[src/rtl/approx_mul_if.sv]
// Stream bundle for approx_mul_pipe: operand pairs in, approximate products out.
// Valid/ready: a beat moves on a rising edge only when valid & ready are both 1;
// the producer keeps valid and payload stable until that edge, ready may depend on state.
interface approx_mul_if #(
    parameter int W = 8
) ();
    logic           in_valid;
    logic           in_ready;
    logic [W-1:0]   a;
    logic [W-1:0]   b;
    logic           out_valid;
    logic           out_ready;
    logic [2*W-1:0] prod;

    modport master (
        output in_valid, a, b, out_ready,
        input  in_ready, out_valid, prod
    );

    modport slave (
        input  in_valid, a, b, out_ready,
        output in_ready, out_valid, prod
    );
endinterface

[src/rtl/approx_mul_pipe.sv]
// Three-stage quadrant-split approximate multiplier with a per-quadrant mode register
// snapshotted at acceptance; all stages shift together on a single advance enable.
module approx_mul_pipe #(
    parameter int         W       = 8,
    parameter int         T       = 2,
    parameter logic [7:0] CFG_RST = 8'h00
) (
    input  logic             clk,
    input  logic             rst_n,
    input  logic             cfg_we,
    input  logic [7:0]       cfg_data,
    output logic [7:0]       cfg_mode,
    output logic [15:0]      done_cnt,
    approx_mul_if.slave      bus
);
    localparam int         H     = W / 2;
    localparam logic [W-1:0] TMASK = ~((W'(1) << T) - W'(1));
    localparam logic [W-1:0] BIAS  = W'(1) << (T - 1);

    logic           adv;
    logic [7:0]     cfg_mode_q, cfg_mode_d;
    logic [15:0]    done_cnt_q, done_cnt_d;

    logic           s1_valid_q, s1_valid_d;
    logic [W-1:0]   s1_a_q, s1_a_d, s1_b_q, s1_b_d;
    logic [7:0]     s1_mode_q, s1_mode_d;

    logic           s2_valid_q, s2_valid_d;
    logic [W-1:0]   s2_hh_q, s2_hh_d, s2_hl_q, s2_hl_d;
    logic [W-1:0]   s2_lh_q, s2_lh_d, s2_ll_q, s2_ll_d;

    logic           out_valid_q, out_valid_d;
    logic [2*W-1:0] prod_q, prod_d;

    logic [W:0]     mid_sum;
    logic [2*W-1:0] full_sum;

    function automatic logic [W-1:0] quad_mul(input logic [H-1:0] x, input logic [H-1:0] y);
        return {{(W-H){1'b0}}, x} * {{(W-H){1'b0}}, y};
    endfunction

    // Bias is added after truncation; with at least one cleared LSB it cannot overflow.
    function automatic logic [W-1:0] apply_mode(input logic [1:0] m, input logic [W-1:0] p);
        case (m)
            2'b00:   return p;
            2'b01:   return p & TMASK;
            2'b10:   return (p & TMASK) + BIAS;
            default: return '0;
        endcase
    endfunction

    assign adv           = !out_valid_q || bus.out_ready;
    assign bus.in_ready  = adv;
    assign bus.out_valid = out_valid_q;
    assign bus.prod      = prod_q;
    assign cfg_mode      = cfg_mode_q;
    assign done_cnt      = done_cnt_q;

    assign mid_sum  = {1'b0, s2_hl_q} + {1'b0, s2_lh_q};
    assign full_sum = {s2_hh_q, {W{1'b0}}}
                    + ({{(W-1){1'b0}}, mid_sum} << H)
                    + {{W{1'b0}}, s2_ll_q};

    always_comb begin
        cfg_mode_d  = cfg_we ? cfg_data : cfg_mode_q;
        done_cnt_d  = done_cnt_q + {15'd0, out_valid_q && bus.out_ready};

        s1_valid_d  = s1_valid_q;
        s1_a_d      = s1_a_q;
        s1_b_d      = s1_b_q;
        s1_mode_d   = s1_mode_q;
        s2_valid_d  = s2_valid_q;
        s2_hh_d     = s2_hh_q;
        s2_hl_d     = s2_hl_q;
        s2_lh_d     = s2_lh_q;
        s2_ll_d     = s2_ll_q;
        out_valid_d = out_valid_q;
        prod_d      = prod_q;

        if (adv) begin
            s1_valid_d  = bus.in_valid;
            s2_valid_d  = s1_valid_q;
            out_valid_d = s2_valid_q;
            if (bus.in_valid) begin
                s1_a_d    = bus.a;
                s1_b_d    = bus.b;
                s1_mode_d = cfg_mode_q;
            end
            if (s1_valid_q) begin
                s2_hh_d = apply_mode(s1_mode_q[7:6], quad_mul(s1_a_q[W-1:H], s1_b_q[W-1:H]));
                s2_hl_d = apply_mode(s1_mode_q[5:4], quad_mul(s1_a_q[W-1:H], s1_b_q[H-1:0]));
                s2_lh_d = apply_mode(s1_mode_q[3:2], quad_mul(s1_a_q[H-1:0], s1_b_q[W-1:H]));
                s2_ll_d = apply_mode(s1_mode_q[1:0], quad_mul(s1_a_q[H-1:0], s1_b_q[H-1:0]));
            end
            // prod only moves when a real result lands, so it holds across bubbles.
            if (s2_valid_q) begin
                prod_d = full_sum;
            end
        end
    end

    always_ff @(posedge clk) begin
        if (!rst_n) begin
            cfg_mode_q  <= CFG_RST;
            done_cnt_q  <= '0;
            s1_valid_q  <= 1'b0;
            s1_a_q      <= '0;
            s1_b_q      <= '0;
            s1_mode_q   <= '0;
            s2_valid_q  <= 1'b0;
            s2_hh_q     <= '0;
            s2_hl_q     <= '0;
            s2_lh_q     <= '0;
            s2_ll_q     <= '0;
            out_valid_q <= 1'b0;
            prod_q      <= '0;
        end else begin
            cfg_mode_q  <= cfg_mode_d;
            done_cnt_q  <= done_cnt_d;
            s1_valid_q  <= s1_valid_d;
            s1_a_q      <= s1_a_d;
            s1_b_q      <= s1_b_d;
            s1_mode_q   <= s1_mode_d;
            s2_valid_q  <= s2_valid_d;
            s2_hh_q     <= s2_hh_d;
            s2_hl_q     <= s2_hl_d;
            s2_lh_q     <= s2_lh_d;
            s2_ll_q     <= s2_ll_d;
            out_valid_q <= out_valid_d;
            prod_q      <= prod_d;
        end
    end
endmodule

[src/flat_wrapper.sv]
// flat-port wrapper written by rule: the top's interface ports become plain ports
module approx_mul_pipe_flat 
#(
    parameter int         W       = 8,
    parameter int         T       = 2,
    parameter logic [7:0] CFG_RST = 8'h00
)
  (clk, rst_n, cfg_we, cfg_data, cfg_mode, done_cnt, bus_in_valid, bus_a, bus_b, bus_out_ready, bus_in_ready, bus_out_valid, bus_prod);
  approx_mul_if #(.W(W)) bus_i ();
  input  logic clk;
  input  logic rst_n;
  input  logic cfg_we;
  input  logic [7:0] cfg_data;
  output logic [7:0] cfg_mode;
  output logic [15:0] done_cnt;
  input wire logic [$bits(bus_i.in_valid)-1:0] bus_in_valid;
  input wire logic [$bits(bus_i.a)-1:0] bus_a;
  input wire logic [$bits(bus_i.b)-1:0] bus_b;
  input wire logic [$bits(bus_i.out_ready)-1:0] bus_out_ready;
  output wire logic [$bits(bus_i.in_ready)-1:0] bus_in_ready;
  output wire logic [$bits(bus_i.out_valid)-1:0] bus_out_valid;
  output wire logic [$bits(bus_i.prod)-1:0] bus_prod;
  assign bus_i.in_valid = bus_in_valid;
  assign bus_i.a = bus_a;
  assign bus_i.b = bus_b;
  assign bus_i.out_ready = bus_out_ready;
  assign bus_in_ready = bus_i.in_ready;
  assign bus_out_valid = bus_i.out_valid;
  assign bus_prod = bus_i.prod;
  approx_mul_pipe #(.W(W), .T(T), .CFG_RST(CFG_RST)) u_core (.clk(clk), .rst_n(rst_n), .cfg_we(cfg_we), .cfg_data(cfg_data), .cfg_mode(cfg_mode), .done_cnt(done_cnt), .bus(bus_i));
endmodule
[config.mk]
export PLATFORM = ihp-sg13g2
export DESIGN_NAME = approx_mul_pipe_flat
export DESIGN_NICKNAME = d
export VERILOG_FILES = /design/src/rtl/approx_mul_if.sv /design/src/rtl/approx_mul_pipe.sv /design/src/flat_wrapper.sv
export SDC_FILE = /design/constraint.sdc
export NUM_CORES = 1
export LEC_CHECK = 0
export ABC_CLOCK_PERIOD_IN_PS = 2330
export BUFFER_PORTS_ARGS = -buffer_cell sg13g2_buf_4
export CORE_UTILIZATION = 55
export CTS_CLUSTER_DIAMETER = 100
export DETAILED_ROUTE_END_ITERATION = 12
export GPL_ROUTABILITY_DRIVEN = 0
export PLACE_DENSITY = 0.76
export SETUP_SLACK_MARGIN = 0.05
export SLEW_MARGIN = 20
export SYNTH_ARGS = -nofsm -noshare
export SYNTH_HDL_FRONTEND = slang
export SYNTH_SLANG_ARGS = --single-unit
[constraint.sdc]
create_clock -name clk -period 2.33 [get_ports clk]
set_clock_uncertainty 0.15 [all_clocks]
set_input_delay 0.3495 -clock clk [delete_from_list [all_inputs] [get_ports clk]]
set_output_delay 0.3495 -clock clk [all_outputs]
set_load 0.1 [all_outputs]
==> impl_results.html, run 1 <==
<table>
<tr><th>Metric</th><th>Value</th></tr>
<tr><th colspan="2">Global route</th></tr>
<tr><td>First-pass GRT wire length</td><td>42100 um</td></tr>
<tr><td>Antenna violations before repair</td><td>0</td></tr>
<tr><td>Sum of overflow across all layers after global routing</td><td>0</td></tr>
<tr><td>Maximum number of pins on one net before global-route repair</td><td>17</td></tr>
<tr><td>Global-route usage over all layers</td><td>9.74%</td></tr>
<tr><td>Vias in the first global route</td><td>approximately 7100</td></tr>
<tr><th colspan="2">Floorplanning</th></tr>
<tr><td>Core area</td><td>23300 sq um</td></tr>
<tr><td>Starting utilization of the core area</td><td>56.5%</td></tr>
<tr><td>Number of tap instances</td><td>0</td></tr>
<tr><td>Die Span X</td><td>190 um</td></tr>
<tr><td>Die Height</td><td>190 um</td></tr>
<tr><td>Number of placed I/O pins</td><td>71</td></tr>
<tr><td>Area of the die</td><td>36000 sq um</td></tr>
<tr><td>Row cnt</td><td>40</td></tr>
<tr><th colspan="2">Route</th></tr>
<tr><td>Post-DR vias/cell</td><td>5.78</td></tr>
<tr><td>Vias</td><td>slightly above 7000</td></tr>
<tr><td>Number of design-rule violations left by the first detailed-router iteration</td><td>between 400 and 500</td></tr>
<tr><td>Antenna viol nets, final</td><td>0</td></tr>
<tr><td>Total length of routed wires</td><td>~26000 um</td></tr>
<tr><td>Final routed wire length divided by cell count</td><td>21.1 um</td></tr>
<tr><td>Pre-Repair DR Iteration Count</td><td>4</td></tr>
<tr><td>Residual DRC count</td><td>0</td></tr>
<tr><th colspan="2">Final layout</th></tr>
<tr><td>Commonest cells after routing, fill and taps aside</td><td>144 x sg13g2_nand2_1, 137 x sg13g2_buf_1, 109 x sg13g2_a21oi_1, 99 x sg13g2_tiehi, 97 x sg13g2_nor2_1</td></tr>
<tr><td>Total of fill cells in the finished design</td><td>around 1200</td></tr>
<tr><td>Synth-to-Final Area Change</td><td>23.1%</td></tr>
<tr><td>Number of inserted diodes</td><td>0</td></tr>
<tr><td>Number of cells in the finished layout apart from fillers</td><td>1237</td></tr>
<tr><td>Proportion of layout cells with a drive suffix above 1</td><td>between 10% and 20%</td></tr>
<tr><td>Count of nets after finishing</td><td>1255</td></tr>
<tr><td>Register area</td><td>4860 sq um</td></tr>
<tr><td>Multi-input gate area in the final layout</td><td>approximately 7400 sq um</td></tr>
<tr><td>Most frequent standard cell in the layout excluding fill and tap cells</td><td>sg13g2_nand2_1</td></tr>
<tr><th colspan="2">Min path</th></tr>
<tr><td>Worst Hold Class</td><td>input pin to register</td></tr>
<tr><th colspan="2">Clock tree</th></tr>
<tr><td>TritonCTS clock tree</td><td>built</td></tr>
<tr><td>Total number of H-tree levels</td><td>4</td></tr>
<tr><td>Number of buffers between clock root and the deepest sink</td><td>2</td></tr>
<tr><td>Root buffer cell</td><td>sg13g2_buf_8</td></tr>
<tr><td>CTS Buf Count</td><td>17</td></tr>
<tr><td>Clock transition time at the flip-flop clock pins of the worst setup and hold paths</td><td>0.03 ns</td></tr>
<tr><td>Clk sinks</td><td>99</td></tr>
<tr><td>Clock latency on the worst-skew pair</td><td>0.30 ns</td></tr>
<tr><th colspan="2">Synth</th></tr>
<tr><td>Leading post-synthesis cells by cell area</td><td>sg13g2_dfrbpq_1 37%, sg13g2_nand2_1 8.0%, sg13g2_a21oi_1 7.8%</td></tr>
<tr><td>Share of the synthesized area in the top cell type</td><td>36.8%</td></tr>
<tr><td>Portion of the post-synthesis area used by sequential elements</td><td>between 30% and 40%</td></tr>
<tr><td>Count of cell types in the netlist</td><td>36</td></tr>
<tr><td>Synthesized instance count</td><td>between 900 and 1000</td></tr>
<tr><td>Cell type with the highest aggregate area in the netlist</td><td>sg13g2_dfrbpq_1</td></tr>
<tr><td>FF+latch count, synth</td><td>99</td></tr>
<tr><td>Synth Warn #</td><td>1</td></tr>
<tr><td>Post-synthesis average cell area</td><td>13.7 sq um</td></tr>
<tr><td>Mapped Area</td><td>13200 sq um</td></tr>
<tr><th colspan="2">Critical path</th></tr>
<tr><td>Worst setup path category</td><td>register to register</td></tr>
<tr><td>Most prevalent standard cell on the critical path</td><td>sg13g2_o21ai_1</td></tr>
<tr><td>Delay of the slowest cell on the worst path</td><td>0.22 ns</td></tr>
<tr><td>Max stage delay cell, worst path</td><td>sg13g2_dfrbpq_2</td></tr>
<tr><td>Crit start category</td><td>register</td></tr>
<tr><td>Largest fanout on the critical path</td><td>6</td></tr>
<tr><td>CP Capture Type</td><td>register</td></tr>
<tr><td>Bufs and invs on worst path</td><td>2</td></tr>
<tr><td>Critical Path AT</td><td>2.37 ns</td></tr>
<tr><td>Top delay family on crit path</td><td>compound AO/OA/AOI/OAI gates</td></tr>
<tr><td>Critical-path cell list</td><td>a22oi_1 &gt; o21ai_1 &gt; a22oi_1 &gt; o21ai_1 &gt; buf_1 &gt; nand3_1 &gt; and4_1 &gt; a221oi_1 &gt; buf_2 &gt; o21ai_1 &gt; a221oi_1 &gt; xnor2_1 &gt; a21oi_1</td></tr>
<tr><td>Required time of the worst setup path</td><td>2.36 ns</td></tr>
<tr><th colspan="2">Power and ir drop</th></tr>
<tr><td>Combinational power share</td><td>under 10%</td></tr>
<tr><td>Part of the total power dissipated in sequential elements</td><td>54.9%</td></tr>
<tr><td>Sw power</td><td>0.802 mW</td></tr>
<tr><td>Design Power</td><td>4.34 mW</td></tr>
<tr><td>Cell-internal power</td><td>~3.5 mW</td></tr>
<tr><td>Static leakage power</td><td>532 nW</td></tr>
<tr><td>Power per Cell Area</td><td>267 nW/um^2</td></tr>
<tr><td>Worst vdd ir</td><td>7.23 mV</td></tr>
<tr><td>Switching power share of the total</td><td>18.5%</td></tr>
<tr><td>Clock network fraction of total power</td><td>36.2%</td></tr>
<tr><th colspan="2">Timing</th></tr>
<tr><td>RSZ-0062 raised after global routing</td><td>true</td></tr>
<tr><td>Setup TNS after final layout</td><td>-0.0158 ns</td></tr>
<tr><td>Worst-Margin Slew</td><td>0.358 ns</td></tr>
<tr><td>Max-fanout violation count</td><td>1</td></tr>
<tr><td>Hold WS</td><td>around 0.074 ns</td></tr>
<tr><td>Setup WS post-layout</td><td>-0.00939 ns</td></tr>
<tr><td>Max Transition Viols Final</td><td>0</td></tr>
<tr><td>Count of endpoints failing hold in the final timing report</td><td>0</td></tr>
<tr><td>Final min period</td><td>2.34 ns</td></tr>
<tr><td>Relative slew slack</td><td>85.7%</td></tr>
<tr><td>Fraction of the cycle the final worst path needs</td><td>100%</td></tr>
<tr><td>Final setup violating endpoints</td><td>3</td></tr>
<tr><td>Upper clock frequency limit</td><td>0.427 GHz</td></tr>
<tr><th colspan="2">Run status</th></tr>
<tr><td>Result of the run</td><td>complete, but fails checks</td></tr>
<tr><td>Violated checks</td><td>fanout limit, setup timing</td></tr>
<tr><th colspan="2">Placed design</th></tr>
<tr><td>Placed cells</td><td>between 1000 and 1500</td></tr>
<tr><td>Worst slack, placed</td><td>-0.103 ns</td></tr>
<tr><td>Half-perimeter wire length after detailed placement</td><td>approximately 20000 um</td></tr>
<tr><td>Input/output buffers</td><td>70</td></tr>
<tr><th colspan="2">Flow run</th></tr>
<tr><td>Number of max-capacitance violations reported</td><td>0</td></tr>
</table>
==> Yosys cell counts, drive strengths merged <==
master / n
xor2: 44
nand4: 10
buf: 86
and4: 5
o21ai: 56
a22oi: 40
nor3: 17
and3: 8
tiehi: 1
nand3: 46
or3: 4
xnor2: 59
or4: 2
nor2: 98
mux2: 7
a21o: 8
a21oi: 113
or2: 13
nor2b: 14
nand2: 146
nor4: 10
a221oi: 11
and2: 16
nand3b: 2
dfrbpq: 99
nand2b: 24
inv: 23
==> per-stage QoR <==
| stage | cell area, sq um | utilization, % |
|---|---|---|
| 2_1_floorplan | 13900 | - |
| 6_report | 16200 | 69.6 |
| 3_3_place_gp | 15000 | 64.3 |
| 5_1_grt | 16200 | 69.6 |
| 3_5_place_dp | 15000 | 64.3 |
| 4_1_cts | 16100 | 69.0 |
==> per-layer routing <==
layer / wire (um) / global-route usage (%) / share of wire (%)
Metal2: 13800 / 25.0 / 53
Metal3: 11200 / 15.0 / 43
Metal4: 996 / 0 / 3.8
Metal5: 24 / 0 / 0.092
==> power groups by stage <==
stage	combinational, mW	sequential [mW]	clock (mW)
after floorplan	0.228	2.43	0
after global placement	0.365	2.40	0
after detailed placement	0.369	2.40	0
after CTS	0.377	2.38	1.59
after global routing	0.426	2.38	1.66
final	0.387	2.38	1.57
==> path summary, 6_finish.rpt <==
path	start	end	slack (ns)	cells after the start
min	bus_b[6]	u_core.s1_b_q[6]$_SDFFE_PN0P_	0.07	3
min reg2reg	u_core.s2_ll_q[0]$_SDFFE_PN0P_	u_core.bus.prod[0]$_SDFFE_PN0P_	0.15	2
max reg2reg	u_core.s2_hl_q[1]$_SDFFE_PN0P_	u_core.bus.prod[15]$_SDFFE_PN0P_	-0.009	13
max	u_core.s2_hl_q[1]$_SDFFE_PN0P_	u_core.bus.prod[15]$_SDFFE_PN0P_	-0.009	13
==> cell type report <==
class | count | area share (%)
sequential | 99 | 30.0
clock inverter | 13 | 0.436
tie | 99 | 4.43
inverter | 23 | 0.772
clock buffer | 17 | 4.62
multi-input combinational | 753 | 45.5
timing repair buffer | 233 | 14.3
==> tightest hold or removal path: stages <==
cell and delay [ns]:
sg13g2_buf_4 0.06, sg13g2_nand3_1 0.03, sg13g2_a21oi_1 0.05
==> registers in the layout, summed over array words and instances (netlist names) <==
register,count
u_core.bus.prod,16
u_core.done_cnt,16
u_core.cfg_mode,8
u_core.s1_a_q,8
u_core.s1_b_q,8
u_core.s1_mode_q,8
u_core.s2_hh_q,8
u_core.s2_hl_q,8
u_core.s2_lh_q,8
u_core.s2_ll_q,8
u_core.bus.out_valid,1
u_core.s1_valid_q,1
u_core.s2_valid_q,1
==> logic make-up after synthesis <==
kind of cell,after synthesis,synth area share (%)
flops,99,36.8
compound gates,228,16.9
xor+xnor,103,11.4
mux,7,0.964
other cells,1,0.0551
simple gates,415,26.4
buf+inv,109,7.45
==> timing repair <==
item	CTS	global route
setup buffers	32	12
resized for setup	5	23
pin swaps	22	29
setup endpoints to repair	6	9
endpoints found under the hold margin	0	0
hold buffers	0	0
Power figures use the tool's default switching activity.
==> run 2, diff against run 1 <==
CAP_MARGIN = 15   (was default)
HOLD_SLACK_MARGIN = 0.05   (was default)
SETUP_SLACK_MARGIN = 0.02   (was 0.05)
==> run 2 against run 1 <==
  * The flow finishes with violations (fanout limit)
  * Count of clock-buffer cells in the layout unchanged
  * Routed wire length decreased by 3.8%
  * Flip-flop and latch count unchanged
==> impl_results.html, run 2 (synthesis results as in run 1) <==
<table>
<tr><th>Metric</th><th>Value</th></tr>
<tr><th colspan="2">Timing</th></tr>
<tr><td>Count of endpoints failing hold in the final timing report</td><td>0 (unchanged)</td></tr>
<tr><td>Max Transition Viols Final</td><td>0 (unchanged)</td></tr>
<tr><td>Relative slew slack</td><td>84.9% (-0.83 points)</td></tr>
<tr><td>Upper clock frequency limit</td><td>0.429 GHz (+0.43%)</td></tr>
<tr><td>Hold WS</td><td>0.0754 ns (+0.00133 ns)</td></tr>
<tr><td>Fraction of the cycle the final worst path needs</td><td>100% (-0.43 points)</td></tr>
<tr><td>Setup WS post-layout</td><td>0.000683 ns (+0.0101 ns)</td></tr>
<tr><td>Max-fanout violation count</td><td>1 (unchanged)</td></tr>
<tr><td>Final min period</td><td>2.33 ns (-0.0101 ns)</td></tr>
<tr><td>RSZ-0062 raised after global routing</td><td>true</td></tr>
<tr><td>Final setup violating endpoints</td><td>0 (-3)</td></tr>
<tr><td>Worst-Margin Slew</td><td>0.379 ns (+0.0208 ns)</td></tr>
<tr><th colspan="2">Clock tree</th></tr>
<tr><td>Clock latency on the worst-skew pair</td><td>0.30 ns (about the same)</td></tr>
<tr><td>Total number of H-tree levels</td><td>4 (unchanged)</td></tr>
<tr><td>Number of buffers between clock root and the deepest sink</td><td>2 (unchanged)</td></tr>
<tr><td>CTS Buf Count</td><td>17 (unchanged)</td></tr>
<tr><td>Root buffer cell</td><td>sg13g2_buf_8</td></tr>
<tr><td>TritonCTS clock tree</td><td>built</td></tr>
<tr><td>Clk sinks</td><td>99 (unchanged)</td></tr>
<tr><td>Clock transition time at the flip-flop clock pins of the worst setup and hold paths</td><td>0.03 ns (about the same)</td></tr>
<tr><th colspan="2">Final layout</th></tr>
<tr><td>Most frequent standard cell in the layout excluding fill and tap cells</td><td>sg13g2_nand2_1</td></tr>
<tr><td>Post-Route Utilization</td><td>68.3% (-1.3 points)</td></tr>
<tr><td>Synth-to-Final Area Change</td><td>20.7%</td></tr>
<tr><td>Commonest cells after routing, fill and taps aside</td><td>146 x sg13g2_nand2_1, 114 x sg13g2_buf_1, 111 x sg13g2_a21oi_1, 99 x sg13g2_tiehi, 96 x sg13g2_nor2_1</td></tr>
<tr><td>Proportion of layout cells with a drive suffix above 1</td><td>9.73% (-0.94 points)</td></tr>
<tr><td>Post-route design area</td><td>15900 sq um (-1.9%)</td></tr>
<tr><td>Count of nets after finishing</td><td>1220 (-2.8%)</td></tr>
<tr><td>Number of inserted diodes</td><td>0 (unchanged)</td></tr>
<tr><th colspan="2">Floorplanning</th></tr>
<tr><td>Starting utilization of the core area</td><td>56.5% (unchanged)</td></tr>
<tr><td>Number of tap instances</td><td>0 (unchanged)</td></tr>
<tr><td>Die Height</td><td>190 um (unchanged)</td></tr>
<tr><td>Die Span X</td><td>190 um (unchanged)</td></tr>
<tr><td>Core area</td><td>23300 sq um (unchanged)</td></tr>
<tr><td>Area of the die</td><td>36000 sq um (unchanged)</td></tr>
<tr><td>Row cnt</td><td>40 (unchanged)</td></tr>
<tr><td>Number of placed I/O pins</td><td>71 (unchanged)</td></tr>
<tr><th colspan="2">Critical path</th></tr>
<tr><td>Top delay family on crit path</td><td>compound AO/OA/AOI/OAI gates</td></tr>
<tr><td>Bufs and invs on worst path</td><td>3 (+1)</td></tr>
<tr><td>Worst setup path category</td><td>register to register</td></tr>
<tr><td>Critical Path AT</td><td>2.36 ns (about the same)</td></tr>
<tr><td>Delay of the slowest cell on the worst path</td><td>0.22 ns (about the same)</td></tr>
<tr><td>Reg2Reg Depth</td><td>14 (+1)</td></tr>
<tr><td>CP Capture Type</td><td>register</td></tr>
<tr><td>R2R setup slack</td><td>0.0007 ns (about the same)</td></tr>
<tr><td>Most prevalent standard cell on the critical path</td><td>sg13g2_a221oi_1</td></tr>
<tr><td>Worst r2r src</td><td>u_core.s2_hl_q[1]$_SDFFE_PN0P_</td></tr>
<tr><td>Destination of the worst register-to-register timing path</td><td>u_core.bus.prod[12]$_SDFFE_PN0P_</td></tr>
<tr><td>Crit start category</td><td>register</td></tr>
<tr><td>Max stage delay cell, worst path</td><td>sg13g2_dfrbpq_2</td></tr>
<tr><td>Largest fanout on the critical path</td><td>7 (+1)</td></tr>
<tr><td>Critical-path cell list</td><td>a22oi_1 &gt; buf_2 &gt; or3_1 &gt; a22oi_1 &gt; o21ai_1 &gt; a221oi_1 &gt; and4_1 &gt; a221oi_1 &gt; buf_8 &gt; buf_1 &gt; a221oi_1 &gt; nand4_1 &gt; xor2_1 &gt; a21oi_1</td></tr>
<tr><td>Required time of the worst setup path</td><td>2.36 ns (about the same)</td></tr>
<tr><th colspan="2">Route</th></tr>
<tr><td>Wire length on Metal3</td><td>11000 um (-1.9%)</td></tr>
<tr><td>Antenna viol nets, final</td><td>0 (unchanged)</td></tr>
<tr><td>Vias</td><td>6907 (-3.4%)</td></tr>
<tr><td>Routed length on Metal4</td><td>856 um (-14%)</td></tr>
<tr><td>Pre-Repair DR Iteration Count</td><td>5 (+1)</td></tr>
<tr><td>Post-DR vias/cell</td><td>5.75 (-0.57%)</td></tr>
<tr><td>Total length of routed wires</td><td>25100 um (-3.8%)</td></tr>
<tr><td>WL Metal2</td><td>13200 um (-4.4%)</td></tr>
<tr><td>Residual DRC count</td><td>0 (unchanged)</td></tr>
<tr><td>Number of design-rule violations left by the first detailed-router iteration</td><td>376 (-12%)</td></tr>
<tr><td>Final routed wire length divided by cell count</td><td>20.9 um (-1.0%)</td></tr>
<tr><th colspan="2">Power and ir drop</th></tr>
<tr><td>Power per Cell Area</td><td>271 nW/um^2 (+1.4%)</td></tr>
<tr><td>Static leakage power</td><td>543 nW (+2.0%)</td></tr>
<tr><td>Worst vdd ir</td><td>12.1 mV (+68%)</td></tr>
<tr><th colspan="2">Global route</th></tr>
<tr><td>Vias in the first global route</td><td>6782 (-3.8%)</td></tr>
<tr><td>First-pass GRT wire length</td><td>40600 um (-3.5%)</td></tr>
<tr><td>Maximum number of pins on one net before global-route repair</td><td>17 (unchanged)</td></tr>
<tr><td>Global-route usage over all layers</td><td>9.37% (-0.36 points)</td></tr>
<tr><td>Sum of overflow across all layers after global routing</td><td>0 (unchanged)</td></tr>
<tr><td>Antenna violations before repair</td><td>0 (unchanged)</td></tr>
<tr><th colspan="2">Min path</th></tr>
<tr><td>Worst Hold Class</td><td>input pin to register</td></tr>
<tr><td>Worst hold path startpoint</td><td>bus_b[5]</td></tr>
<tr><td>End point of the worst hold path</td><td>u_core.s1_b_q[5]$_SDFFE_PN0P_</td></tr>
<tr><td>Depth of the worst hold-timing path</td><td>3 (unchanged)</td></tr>
<tr><th colspan="2">Placed design</th></tr>
<tr><td>Worst slack, placed</td><td>-0.0189 ns (+0.0843 ns)</td></tr>
<tr><td>Post-place instance area</td><td>14900 sq um (-0.67%)</td></tr>
<tr><td>Input/output buffers</td><td>70 (unchanged)</td></tr>
<tr><td>Half-perimeter wire length after detailed placement</td><td>19800 um (-0.57%)</td></tr>
<tr><th colspan="2">Run status</th></tr>
<tr><td>Result of the run</td><td>complete, but fails checks</td></tr>
<tr><td>Violated checks</td><td>fanout limit</td></tr>
<tr><th colspan="2">Flow run</th></tr>
<tr><td>Number of max-capacitance violations reported</td><td>0 (unchanged)</td></tr>
</table>
## run 2: cell types whose count changed in the layout (fill, tap and decap cells not counted)
cell	before	now
sg13g2_buf_1	137	114
sg13g2_buf_2	21	11
sg13g2_a21oi_1	109	111
sg13g2_a21oi_2	4	2
sg13g2_buf_8	6	4
sg13g2_nand2_1	144	146
sg13g2_nand2_2	2	0
sg13g2_dfrbpq_1	93	94
sg13g2_dfrbpq_2	6	5
sg13g2_nor2_1	97	96
sg13g2_nor2_2	1	2
sg13g2_nor3_1	15	14
sg13g2_nor3_2	2	3
## run 2: layer usage
layer / vias up / part of all wire (%) / track usage [%]
Metal5: - / 0 / 0
Metal3: 148 / 44 / 14.7
Metal4: 0 / 3.4 / 0.0619
Metal1: 3715 / - / -
Metal2: 3044 / 53 / 23.8
## run 2: how the worst max path moves through the flow
stage	startpoint	end	cells after the start
4_1_cts	u_core.s2_hl_q[1]$_SDFFE_PN0P_	u_core.bus.prod[14]$_SDFFE_PN0P_	13
2_1_floorplan	u_core.done_cnt[0]$_SDFF_PN0_	u_core.done_cnt[15]$_SDFF_PN0_	11
3_5_place_dp	u_core.s2_lh_q[1]$_SDFFE_PN0P_	u_core.bus.prod[14]$_SDFFE_PN0P_	13
6_report	u_core.s2_hl_q[1]$_SDFFE_PN0P_	u_core.bus.prod[12]$_SDFFE_PN0P_	14
3_3_place_gp	u_core.s2_hl_q[1]$_SDFFE_PN0P_	u_core.bus.prod[14]$_SDFFE_PN0P_	13
5_1_grt	u_core.s2_lh_q[1]$_SDFFE_PN0P_	u_core.bus.prod[15]$_SDFFE_PN0P_	15
## run 2: area by class of cell
cell class / instances / area (sq um)
Clock buffer: 17 / 749
Clock inverter: 13 / 70.8
Fill cell: 1219 / 7400
Inverter: 23 / 125
Multi-Input combinational cell: 753 / 7360
Sequential cell: 99 / 4860
Tie cell: 99 / 719
Timing Repair Buffer: 198 / 2010
## run 2: report_power, final
group          internal, mW  switching [mW]
logic                 0.132           0.243
registers              2.35          0.0319
clock network          1.04           0.511
total                  3.53           0.785
## run 2: what timing repair did
action,CTS,global route
pin swaps,6,30
resized for setup,4,16
hold buffers,0,0
endpoints found under the setup margin,2,6
setup buffers,2,15
## run 2: worst min-delay path, cell delays in order
cell,delay (ns)
sg13g2_buf_4,0.06
sg13g2_nand3_1,0.03
sg13g2_a21oi_1,0.05
## run 2: metrics by stage
| step | setup TNS, ns | cells | total power, mW |
|---|---|---|---|
| final | 0 | 1202 | 4.31 |
| after global routing | -0.693 | 1202 | 4.44 |
| after floorplan | 0 | 1060 | 2.66 |
| after global placement | 0 | 1155 | 2.76 |
| after detailed placement | -0.0189 | 1155 | 2.77 |
| after CTS | 0 | 1187 | 4.33 |
==> run 3, diff against run 2 <==
ABC_AREA = 1   (was default)
PLACE_DENSITY = 0.77   (was 0.76)
==> run 3 against run 2 <==
  * The run still ends with fanout limit unresolved
  * Routed wire length down 27%
  * Highest routed layer unchanged
  * Register-to-register slack gained 0.32 ns
  * Cell count down 14%
  * Worst hold slack worse by 0.0067 ns
  * Core utilization grew 1.3 points
  * Worst setup slack better by 0.32 ns
  * Die area fell by 10%
  * Non-clock buffer count fell by 73
==> impl_results.html, run 3 <==
<table>
<tr><th>Metric</th><th>Value</th></tr>
<tr><th colspan="2">Clock tree</th></tr>
<tr><td>Clock latency on the worst-skew pair</td><td>0.30 ns (about the same)</td></tr>
<tr><td>Number of buffers between clock root and the deepest sink</td><td>2 (unchanged)</td></tr>
<tr><td>Clock transition time at the flip-flop clock pins of the worst setup and hold paths</td><td>0.03 ns (about the same)</td></tr>
<tr><td>Total number of H-tree levels</td><td>4 (unchanged)</td></tr>
<tr><td>Setup Buffers After CTS</td><td>0 (-2)</td></tr>
<tr><td>TritonCTS clock tree</td><td>built</td></tr>
<tr><td>Root buffer cell</td><td>sg13g2_buf_8</td></tr>
<tr><td>CTS Buf Count</td><td>17 (unchanged)</td></tr>
<tr><td>Clk sinks</td><td>99 (unchanged)</td></tr>
<tr><th colspan="2">Synth</th></tr>
<tr><td>Leading post-synthesis cells by cell area</td><td>sg13g2_dfrbpq_1 42%, sg13g2_a21oi_1 7.9%, sg13g2_nand2_1 7.7%</td></tr>
<tr><td>Count of cell types in the netlist</td><td>29 (-19%)</td></tr>
<tr><td>Synth Warn #</td><td>1 (unchanged)</td></tr>
<tr><td>Portion of the post-synthesis area used by sequential elements</td><td>42.2% (+5.4 points)</td></tr>
<tr><td>Synthesized instance count</td><td>823 (-14%)</td></tr>
<tr><td>Share of the synthesized area in the top cell type</td><td>42.2% (+5.4 points)</td></tr>
<tr><td>Post-synthesis average cell area</td><td>14.0 sq um (+2.0%)</td></tr>
<tr><td>Primary FF master, synth</td><td>sg13g2_dfrbpq_1</td></tr>
<tr><td>Most instantiated library cell after synthesis</td><td>sg13g2_nand2_1</td></tr>
<tr><td>FF+latch count, synth</td><td>99 (unchanged)</td></tr>
<tr><td>List of most frequent post-synthesis cells</td><td>122 x sg13g2_nand2_1, 100 x sg13g2_a21oi_1, 99 x sg13g2_dfrbpq_1</td></tr>
<tr><td>Cell type with the highest aggregate area in the netlist</td><td>sg13g2_dfrbpq_1</td></tr>
<tr><td>Mapped Area</td><td>11500 sq um (-13%)</td></tr>
<tr><th colspan="2">Global route</th></tr>
<tr><td>Sum of overflow across all layers after global routing</td><td>0 (unchanged)</td></tr>
<tr><td>Global-route usage over all layers</td><td>8.17% (-1.2 points)</td></tr>
<tr><td>Maximum number of pins on one net before global-route repair</td><td>17 (unchanged)</td></tr>
<tr><td>First-pass GRT wire length</td><td>31000 um (-24%)</td></tr>
<tr><td>Vias in the first global route</td><td>5564 (-18%)</td></tr>
<tr><td>Antenna violations before repair</td><td>0 (unchanged)</td></tr>
<tr><th colspan="2">Timing</th></tr>
<tr><td>Worst-Margin Slew</td><td>0.312 ns (-0.0669 ns)</td></tr>
<tr><td>Final setup violating endpoints</td><td>0 (unchanged)</td></tr>
<tr><td>Relative slew slack</td><td>87.5% (+2.7 points)</td></tr>
<tr><td>Count of endpoints failing hold in the final timing report</td><td>0 (unchanged)</td></tr>
<tr><td>Max-fanout violation count</td><td>1 (unchanged)</td></tr>
<tr><td>Final min period</td><td>2.01 ns (-0.321 ns)</td></tr>
<tr><td>Setup TNS after final layout</td><td>0 ns (unchanged)</td></tr>
<tr><td>Hold WS</td><td>0.0687 ns (-0.00670 ns)</td></tr>
<tr><td>Max Transition Viols Final</td><td>0 (unchanged)</td></tr>
<tr><td>Upper clock frequency limit</td><td>0.498 GHz (+16%)</td></tr>
<tr><td>RSZ-0062 raised after global routing</td><td>false</td></tr>
<tr><td>Fraction of the cycle the final worst path needs</td><td>86.2% (-14 points)</td></tr>
<tr><th colspan="2">Final layout</th></tr>
<tr><td>Post-Route Utilization</td><td>69.6% (+1.3 points)</td></tr>
<tr><td>Number of cells in the finished layout apart from fillers</td><td>1035 (-14%)</td></tr>
<tr><td>Commonest cells after routing, fill and taps aside</td><td>122 x sg13g2_nand2_1, 100 x sg13g2_a21oi_1, 99 x sg13g2_tiehi, 97 x sg13g2_dfrbpq_1, 93 x sg13g2_inv_1</td></tr>
<tr><td>Most frequent standard cell in the layout excluding fill and tap cells</td><td>sg13g2_nand2_1</td></tr>
<tr><td>Proportion of layout cells with a drive suffix above 1</td><td>15.5% (+5.7 points)</td></tr>
<tr><td>Total of fill cells in the finished design</td><td>1055 (-13%)</td></tr>
<tr><td>Number of inserted diodes</td><td>0 (unchanged)</td></tr>
<tr><td>Count of nets after finishing</td><td>1053 (-14%)</td></tr>
<tr><td>Synth-to-Final Area Change</td><td>21.9%</td></tr>
<tr><th colspan="2">Power and ir drop</th></tr>
<tr><td>Power per Cell Area</td><td>313 nW/um^2 (+15%)</td></tr>
<tr><td>Worst vdd ir</td><td>7.59 mV (-37%)</td></tr>
<tr><td>Static leakage power</td><td>453 nW (-17%)</td></tr>
<tr><td>Design Power</td><td>4.38 mW (+1.6%)</td></tr>
<tr><th colspan="2">Critical path</th></tr>
<tr><td>Max stage delay cell, worst path</td><td>sg13g2_dfrbpq_1</td></tr>
<tr><td>Delay of the slowest cell on the worst path</td><td>0.26 ns (+0.04 ns)</td></tr>
<tr><td>Critical Path AT</td><td>2.03 ns (-0.33 ns)</td></tr>
<tr><td>CP Capture Type</td><td>register</td></tr>
<tr><td>Largest fanout on the critical path</td><td>7 (unchanged)</td></tr>
<tr><td>Most prevalent standard cell on the critical path</td><td>sg13g2_nand2_1</td></tr>
<tr><td>Critical-path cell list</td><td>buf_1 &gt; nand2_1 &gt; nand2b_1 &gt; xnor2_1 &gt; xnor2_1 &gt; xnor2_1 &gt; a21oi_1 &gt; nand2b_1 &gt; nand2_1 &gt; nand2_2 &gt; nand2_1 &gt; nand2_2 &gt; nand3_1 &gt; nand2_1 &gt; a21oi_1</td></tr>
<tr><td>Required time of the worst setup path</td><td>2.35 ns (about the same)</td></tr>
<tr><td>Worst setup path category</td><td>register to register</td></tr>
<tr><td>Top delay family on crit path</td><td>simple AND/OR/NAND/NOR gates</td></tr>
<tr><td>Crit start category</td><td>register</td></tr>
<tr><td>Bufs and invs on worst path</td><td>1 (-2)</td></tr>
<tr><th colspan="2">Route</th></tr>
<tr><td>Post-DR vias/cell</td><td>5.10 (-11%)</td></tr>
<tr><td>WL Metal2</td><td>9440 um (-28%)</td></tr>
<tr><td>Vias</td><td>5282 (-24%)</td></tr>
<tr><td>Residual DRC count</td><td>0 (unchanged)</td></tr>
<tr><td>Uppermost routed layer</td><td>Metal4</td></tr>
<tr><td>Routed length on Metal4</td><td>469 um (-45%)</td></tr>
<tr><td>Final routed wire length divided by cell count</td><td>17.6 um (-16%)</td></tr>
<tr><td>Pre-Repair DR Iteration Count</td><td>4 (-1)</td></tr>
<tr><td>Number of design-rule violations left by the first detailed-router iteration</td><td>213 (-43%)</td></tr>
<tr><td>Wire length on Metal3</td><td>8300 um (-25%)</td></tr>
<tr><td>Antenna viol nets, final</td><td>0 (unchanged)</td></tr>
<tr><td>Total length of routed wires</td><td>18200 um (-27%)</td></tr>
<tr><th colspan="2">Placed design</th></tr>
<tr><td>Input/output buffers</td><td>70 (unchanged)</td></tr>
<tr><td>Placed cells</td><td>1004 (-13%)</td></tr>
<tr><td>Half-perimeter wire length after detailed placement</td><td>14700 um (-26%)</td></tr>
<tr><th colspan="2">Floorplanning</th></tr>
<tr><td>Number of placed I/O pins</td><td>71 (unchanged)</td></tr>
<tr><td>Starting utilization of the core area</td><td>57.1% (+0.54 points)</td></tr>
<tr><td>Area of the die</td><td>32200 sq um (-10%)</td></tr>
<tr><td>Number of tap instances</td><td>0 (unchanged)</td></tr>
<tr><td>Die Height</td><td>180 um (-5.4%)</td></tr>
<tr><td>Row cnt</td><td>37 (-7.5%)</td></tr>
<tr><td>Die Span X</td><td>180 um (-5.4%)</td></tr>
<tr><td>Core area</td><td>20100 sq um (-14%)</td></tr>
<tr><th colspan="2">Run status</th></tr>
<tr><td>Result of the run</td><td>complete, but fails checks</td></tr>
<tr><td>Violated checks</td><td>fanout limit</td></tr>
<tr><th colspan="2">Min path</th></tr>
<tr><td>Worst Hold Class</td><td>input pin to register</td></tr>
<tr><th colspan="2">Flow run</th></tr>
<tr><td>Number of max-capacitance violations reported</td><td>0 (unchanged)</td></tr>
</table>
==> run 3: kinds of logic (layout without fill, tap and decap cells) <==
family / after synthesis / in the layout / synth area share (%)
flops: 99 / 99 / 42.2
xor+xnor: 90 / 90 / 11.4
compound gates: 175 / 175 / 14.1
other cells: 1 / 99 / 0.0631
simple gates: 321 / 321 / 23.6
buf+inv: 137 / 251 / 8.68
==> run 3: metrics by stage <==
step | area [sq um] | worst slack, ns
3_3_place_gp | 13200 | 0.216
6_report | 14000 | 0.322
2_1_floorplan | 12200 | 0.0934
3_5_place_dp | 13200 | 0.170
5_1_grt | 14000 | 0.0774
4_1_cts | 14000 | 0.333
==> run 3: worst paths after layout <==
kind                            slack [ns]  cells after the start                               to                           from
worst min-delay path                  0.07                      3  u_core.cfg_mode[6]$_SDFFE_PN0P_                    cfg_data[6]
worst min register to register        0.14                      2    u_core.s1_a_q[3]$_SDFFE_PN0P_  u_core.s1_a_q[3]$_SDFFE_PN0P_
worst max-delay path                  0.32                     15   u_core.s2_lh_q[7]$_SDFFE_PN0P_  u_core.s1_a_q[0]$_SDFFE_PN0P_
worst max register to register        0.32                     15   u_core.s2_lh_q[7]$_SDFFE_PN0P_  u_core.s1_a_q[0]$_SDFFE_PN0P_
==> run 3: area by class of cell <==
class                   instances  area, sq um  share of cell area (%)
multi-input cells             586         5640                    40.2
flip-flops and latches         99         4850                    34.6
repair buffers                125         1430                    10.2
clock buffers                  17          749                    5.35
tie cells                      99          719                    5.13
inverters                      96          555                    3.96
clock inverters                13         70.8                   0.505
==> run 3: what timing repair did <==
item / in CTS / in global routing
hold endpoints to repair: 1 / 0
resized for setup: 0 / 0
setup endpoints to repair: 0 / 0
hold buffers: 1 / 0
==> run 3: worst register-to-register path: stages (launching register included) <==
cell	delay (ns)
sg13g2_dfrbpq_1	0.26
sg13g2_buf_1	0.14
sg13g2_nand2_1	0.11
sg13g2_nand2b_1	0.14
sg13g2_xnor2_1	0.14
sg13g2_xnor2_1	0.13
sg13g2_xnor2_1	0.13
sg13g2_a21oi_1	0.11
sg13g2_nand2b_1	0.10
sg13g2_nand2_1	0.09
sg13g2_nand2_2	0.05
sg13g2_nand2_1	0.08
sg13g2_nand2_2	0.05
sg13g2_nand3_1	0.09
sg13g2_nand2_1	0.07
sg13g2_a21oi_1	0.07
==> run 3: power by group <==
part / internal (mW) / total, mW / switching [mW]
Sequential: 2.38 / 2.42 / 0.0411
Clock: 1.04 / 1.55 / 0.507
Combinational: 0.147 / 0.410 / 0.263
Total: 3.57 / 4.38 / 0.811
==> run 3: metal layers <==
metal / vias up / GRT usage, %
Metal2: 2224 / 19.4
Metal1: 3005 / -
Metal3: 53 / 13.8
Metal5: - / 0
Metal4: 0 / 0
